$ cat src/rtl/noc_input_port.sv
// Router input port: DEPTH-entry flit FIFO with XY route request for the head flit and credit return.
// Optional flit counter output flit_cnt is enabled with NOC_INPORT_STATS_EN.

package noc_input_port_pkg;
    localparam int unsigned FLIT_W    = 20;
    localparam int unsigned COORD_W   = 2;
    localparam int unsigned PAYLOAD_W = 16;
    localparam int unsigned PORT_N    = 5;
    localparam int unsigned STATS_W   = 16;

    localparam int unsigned PORT_L = 0;
    localparam int unsigned PORT_N_DIR = 1;
    localparam int unsigned PORT_E = 2;
    localparam int unsigned PORT_S = 3;
    localparam int unsigned PORT_W = 4;

    typedef struct packed {
        logic [COORD_W-1:0]   dest_x;
        logic [COORD_W-1:0]   dest_y;
        logic [PAYLOAD_W-1:0] payload;
    } flit_t;
endpackage

module noc_input_port
    import noc_input_port_pkg::*;
#(
    parameter int unsigned DEPTH = 8,
    parameter int unsigned MY_X  = 0,
    parameter int unsigned MY_Y  = 0
) (
    input  logic                    clk,
    input  logic                    rst,
    input  logic [19:0]             flit_in,
    input  logic                    in_valid,
    output logic                    credit_out,
    output logic [19:0]             flit_out,
    output logic                    out_valid,
    output logic [4:0]              route_req,
    input  logic                    grant,
    output logic [$clog2(DEPTH):0]  count,
`ifdef NOC_INPORT_STATS_EN
    output logic [15:0]             flit_cnt,
`endif
    output logic                    overflow
);

    localparam int unsigned AW = $clog2(DEPTH);
    localparam int unsigned CW = AW + 1;
    localparam logic [COORD_W-1:0] MY_XL = COORD_W'(MY_X);
    localparam logic [COORD_W-1:0] MY_YL = COORD_W'(MY_Y);

    flit_t          mem [DEPTH];
    flit_t          head;
    logic [AW-1:0]  wr_ptr;
    logic [AW-1:0]  rd_ptr;
    logic [CW-1:0]  count_next;
    logic           full;
    logic           empty;
    logic           pop;
    logic           push;
    logic           drop;

    // A pop frees the slot in the same cycle, so a full FIFO still accepts a flit when granted.
    always_comb begin
        full  = (count == CW'(DEPTH));
        empty = (count == '0);
        pop   = grant && !empty;
        push  = in_valid && (!full || pop);
        drop  = in_valid && full && !pop;
    end

    always_comb begin
        count_next = count;
        case ({push, pop})
            2'b10:   count_next = count + CW'(1);
            2'b01:   count_next = count - CW'(1);
            default: count_next = count;
        endcase
    end

    // Pointer, occupancy and status registers.
    always_ff @(posedge clk or negedge rst) begin
        if (!rst) begin
            wr_ptr     <= '0;
            rd_ptr     <= '0;
            count      <= '0;
            out_valid  <= 1'b0;
            credit_out <= 1'b0;
            overflow   <= 1'b0;
        end else begin
            if (push) begin
                wr_ptr <= wr_ptr + AW'(1);
            end
            if (pop) begin
                rd_ptr <= rd_ptr + AW'(1);
            end
            count      <= count_next;
            out_valid  <= (count_next != '0);
            credit_out <= pop;
            if (drop) begin
                overflow <= 1'b1;
            end
        end
    end

    // Storage needs no reset; contents are only observed through out_valid.
    always_ff @(posedge clk) begin
        if (push) begin
            mem[wr_ptr] <= flit_t'(flit_in);
        end
    end

    always_comb begin
        head     = mem[rd_ptr];
        flit_out = head;
    end

    // XY dimension-ordered route: resolve X first, then Y, else eject locally.
    always_comb begin
        route_req = '0;
        if (out_valid) begin
            if (head.dest_x > MY_XL) begin
                route_req[PORT_E] = 1'b1;
            end else if (head.dest_x < MY_XL) begin
                route_req[PORT_W] = 1'b1;
            end else if (head.dest_y > MY_YL) begin
                route_req[PORT_N_DIR] = 1'b1;
            end else if (head.dest_y < MY_YL) begin
                route_req[PORT_S] = 1'b1;
            end else begin
                route_req[PORT_L] = 1'b1;
            end
        end
    end

`ifdef NOC_INPORT_STATS_EN
    // Accepted-push counter; wraps naturally at 16 bits.
    always_ff @(posedge clk or negedge rst) begin
        if (!rst) begin
            flit_cnt <= '0;
        end else if (push) begin
            flit_cnt <= flit_cnt + STATS_W'(1);
        end
    end
`endif

endmodule

$ cat config.mk
export PLATFORM = asap7
export DESIGN_NAME = noc_input_port
export DESIGN_NICKNAME = d
export VERILOG_FILES = /design/src/rtl/noc_input_port.sv
export SDC_FILE = /design/constraint.sdc
export NUM_CORES = 1
export LEC_CHECK = 0
export BUFFER_PORTS_ARGS = -buffer_cell BUFx3_ASAP7_75t_R
export CELL_PAD_IN_SITES_DETAIL_PLACEMENT = 1
export CELL_PAD_IN_SITES_GLOBAL_PLACEMENT = 1
export CORE_MARGIN = 1
export CORE_UTILIZATION = 30
export CORNER = TC
export DETAILED_ROUTE_END_ITERATION = 6
export GPL_ROUTABILITY_DRIVEN = 0
export GPL_TIMING_DRIVEN = 0
export PLACE_DENSITY = 0.62
export SETUP_SLACK_MARGIN = 15.0
export SYNTH_ARGS = -nofsm -noshare
export SYNTH_HDL_FRONTEND = slang
export SYNTH_SLANG_ARGS = --single-unit
$ cat constraint.sdc
# times in ps, capacitances in fF
create_clock -name clk -period 400 [get_ports clk]
set_input_delay 40 -clock clk [delete_from_list [all_inputs] [get_ports clk]]
set_output_delay 40 -clock clk [all_outputs]
set_load 2 [all_outputs]
==> impl_metrics.yaml <==
status:
  status: "finished, violations left"
  violations: "setup timing"
timing:
  worstMarginPinSlew_ps: 70.7
  slew_viol_final: 0
  setup_ws_ps: -8.42
  hold_violations: 0
  clock.fmax_mhz: 2450
  rsz0062_at_grt: "yes"
  fin_crit_ps: 408
  relSlewSlack: 0.779
  setup_viol: 15
  fin_crit_sh: 1.02
  final.setup_skew_ps: 5.59
cells_and_area:
  fin_nets: 1108
  antenna_cells: 0
  ff_latch_area_sq_um: 51.6
  fin_cells: 1242
  drive_gt1_frac: 0.368
  syn_to_final_growth_pct: 17.9
  nFillCells: 2297
  multiInputGateArea_sq_um: 56.7
floorplan:
  dieArea_sq_um: 479
  pin_count: 56
  die_height_um: 21.9
  rows: 73
  core_area_sq_um: 391
  initial_utilization: 0.304
  die_w_um: 21.9
logic_synthesis:
  syn_area_per_cell_sq_um: 0.127
  ys_async_sr_fraction: 0.0751
  yosysSeqAreaShare: 0.434
  ys_ff_latch: 173
  ys_top_cells_by_area: "DFFHQNx1 (39%), NAND2x1 (9.3%), AO21x1 (8.5%), NOR2x1 (8.5%), OA21x2 (6.8%)"
  yosysTopAreaCell: "DFFHQNx1"
  yosysWarnings: 1
  synthCells: 932
  ys.flop_type: "DFFHQNx1"
  post_synth_instance_area_sq_um: 119
  ys_types: 34
  synthDominantCellAreaShare: 0.393
critical_path:
  worst_ep_arrival_time_ps: 368
  crit_path_cell_trace: "BUFx3 -> BUFx2 -> OA211x2 -> OR3x1 -> OA21x2 -> BUFx3"
  cp_common_cell: "BUFx3"
  critPathRequiredTime_ps: 360
  start_kind: "register"
  critPathMaxStageDelay_ps: 80
  endpoint_kind: "primary output"
  cp_max_fo: 10
  critPathKind: "reg -> out"
  crit_slowest_cell: "DFFASRHQNx1"
global_routing:
  grt_overflow: 0
  grt_pass1_vias: 7892
  grt_usage: 0.0794
  grt_pass1_wl_um: 4600
  grt_max_degree: 17
power_and_ir_drop:
  irDropWorstVdd_v: 0.00486
  leakage_uw: 0.115
  power.density_nw_per_um2: 23400
routing:
  post_drt_wl_per_cell_um: 2.52
  viasPerCell: 6.92
  drc: 0
  wl_um: 3130
  first_pass_iters: 4
  ant_nets: 0
  drt_first_iter_violations: 85
  vias: 8591
clocking:
  clockRootBuffer: "BUFx4"
  cts_tree: "built"
  cts.path.max_buffers: 2
  ctsHtreeMaxLevel: 4
  cts.reportedPaths.clkPinSlew_ps: 18
  clk_latency_ps: 87
  clock_sinks: 173
  cts_made_buffers: 17
placement:
  place_ws_ps: 54.4
  hpwlAfterDp_um: 2150
  portBuffers: 53
  dp_cells: 1144
run:
  max_cap_viol_count: 0
hold_path:
  min_path_type: "in -> reg"
timing repair:
| action | CTS | global route |
|---|---|---|
| setup endpoints to repair | 22 | 19 |
| pin swaps | 2 | 1 |
| setup buffers | 4 | 2 |
| resized for setup | 35 | 2 |
| endpoints found under the hold margin | 174 | 4 |
| hold buffers | 58 | 2 |
cells by family after synthesis:
| family | Yosys count | synth area share |
|---|---|---|
| AND/OR/NAND/NOR | 296 | 0.222 |
| AO/OA/AOI/OAI | 289 | 0.245 |
| flip-flops | 173 | 0.434 |
| buffers and inverters | 165 | 0.0879 |
| XOR/XNOR | 6 | 0.00823 |
| other | 2 | 0.000737 |
| adder cells (fa/ha/maj) | 1 | 0.00172 |
where the power goes:
group,internal [uW],switching (uW),total [uW],leakage (uW)
clock network,247,218,466,0.00804
registers,976,201,1180,0.0389
logic,897,742,1640,0.0682
area by class of cell:
cell class / instances / area share
Inverter: 97 / 0.0305
Sequential cell: 173 / 0.368
Tie cell: 15 / 0.00469
Multi-Input combinational cell: 592 / 0.405
Buffer: 68 / 0.0495
Timing Repair Buffer: 119 / 0.0681
Clock inverter: 11 / 0.0124
Clock buffer: 21 / 0.0315
Tap cell: 146 / 0.0304
metrics by stage:
step	power [uW]	hold WS [ps]	instance area (sq um)	setup TNS (ps)	util
2_1_floorplan	2450	18.8	119	0	-
3_3_place_gp	2780	41.3	128	0	0.328
3_5_place_dp	2790	42.0	128	0	0.328
4_1_cts	3290	0.318	140	-99.4	0.358
5_1_grt	3400	5.70	140	-297	0.359
6_report	3280	11.2	140	-63.4	0.359
placed cells by master (no fill, tap or decap), types with 21 or more instances in the layout:
cell type  instances
NAND2x1          126
OA21x2            79
OA211x2           67
NOR2x1           115
AO21x1           114
DFFHQNx1         160
INVx1             95
BUFx2             85
BUFx3             77
OR3x1             29
BUFx6f            21
sequential cells by signal, summed over array words and instances (netlist names):
| register | cells |
|---|---|
| overflow | 1 |
| count | 4 |
| wr_ptr | 3 |
| rd_ptr | 3 |
| out_valid | 1 |
| credit_out | 1 |
| mem | 160 |
cells in the mapped netlist (4+ instances only):
master / n
OA211x2: 67
NAND2x1: 126
INVx1: 96
AND3x1: 4
OA21x2: 79
AO21x1: 115
NOR2x1: 115
OR5x1: 6
DFFHQNx1: 160
DFFASRHQNx1: 13
BUFx6f: 14
BUFx2: 44
OAI21x1: 5
AO21x2: 18
XNOR2x2: 4
BUFx3: 8
OR3x1: 29
AND2x2: 7
path summary, 6_finish.rpt:
path                                          to             startpoint  slack [ps]  cells after the start
min                         overflow$_DFFE_PN0P_               in_valid          11                      5
max in group asynchronous  rd_ptr[1]$_DFFE_PN0P_                    rst         357                      5
max reg2reg                  out_valid$_DFF_PN0_     count[2]$_DFF_PN0_          61                      9
max                                 flit_out[15]  rd_ptr[1]$_DFFE_PN0P_          -8                      6
min in group asynchronous     count[1]$_DFF_PN0_                    rst          15                      5
min reg2reg                 overflow$_DFFE_PN0P_   overflow$_DFFE_PN0P_          57                      1
worst max-delay path: cells and delay by family (launching register included):
family	cells	cell delay (ps)
and+or+nand+nor	1	30
buffers and inverters	3	99
AOI/OAI and AO/OA	2	70
DFF	1	80
layer usage:
metal / track usage / part of all wire / wire, um
M7: 0 / 0 / 0
M6: 0 / 0 / 0
M4: 0.0172 / 0.049 / 153
M3: 0.163 / 0.49 / 1550
M2: 0.189 / 0.44 / 1380
M5: 0.0146 / 0.014 / 45
Note: power is estimated with default switching activity, not from simulation.
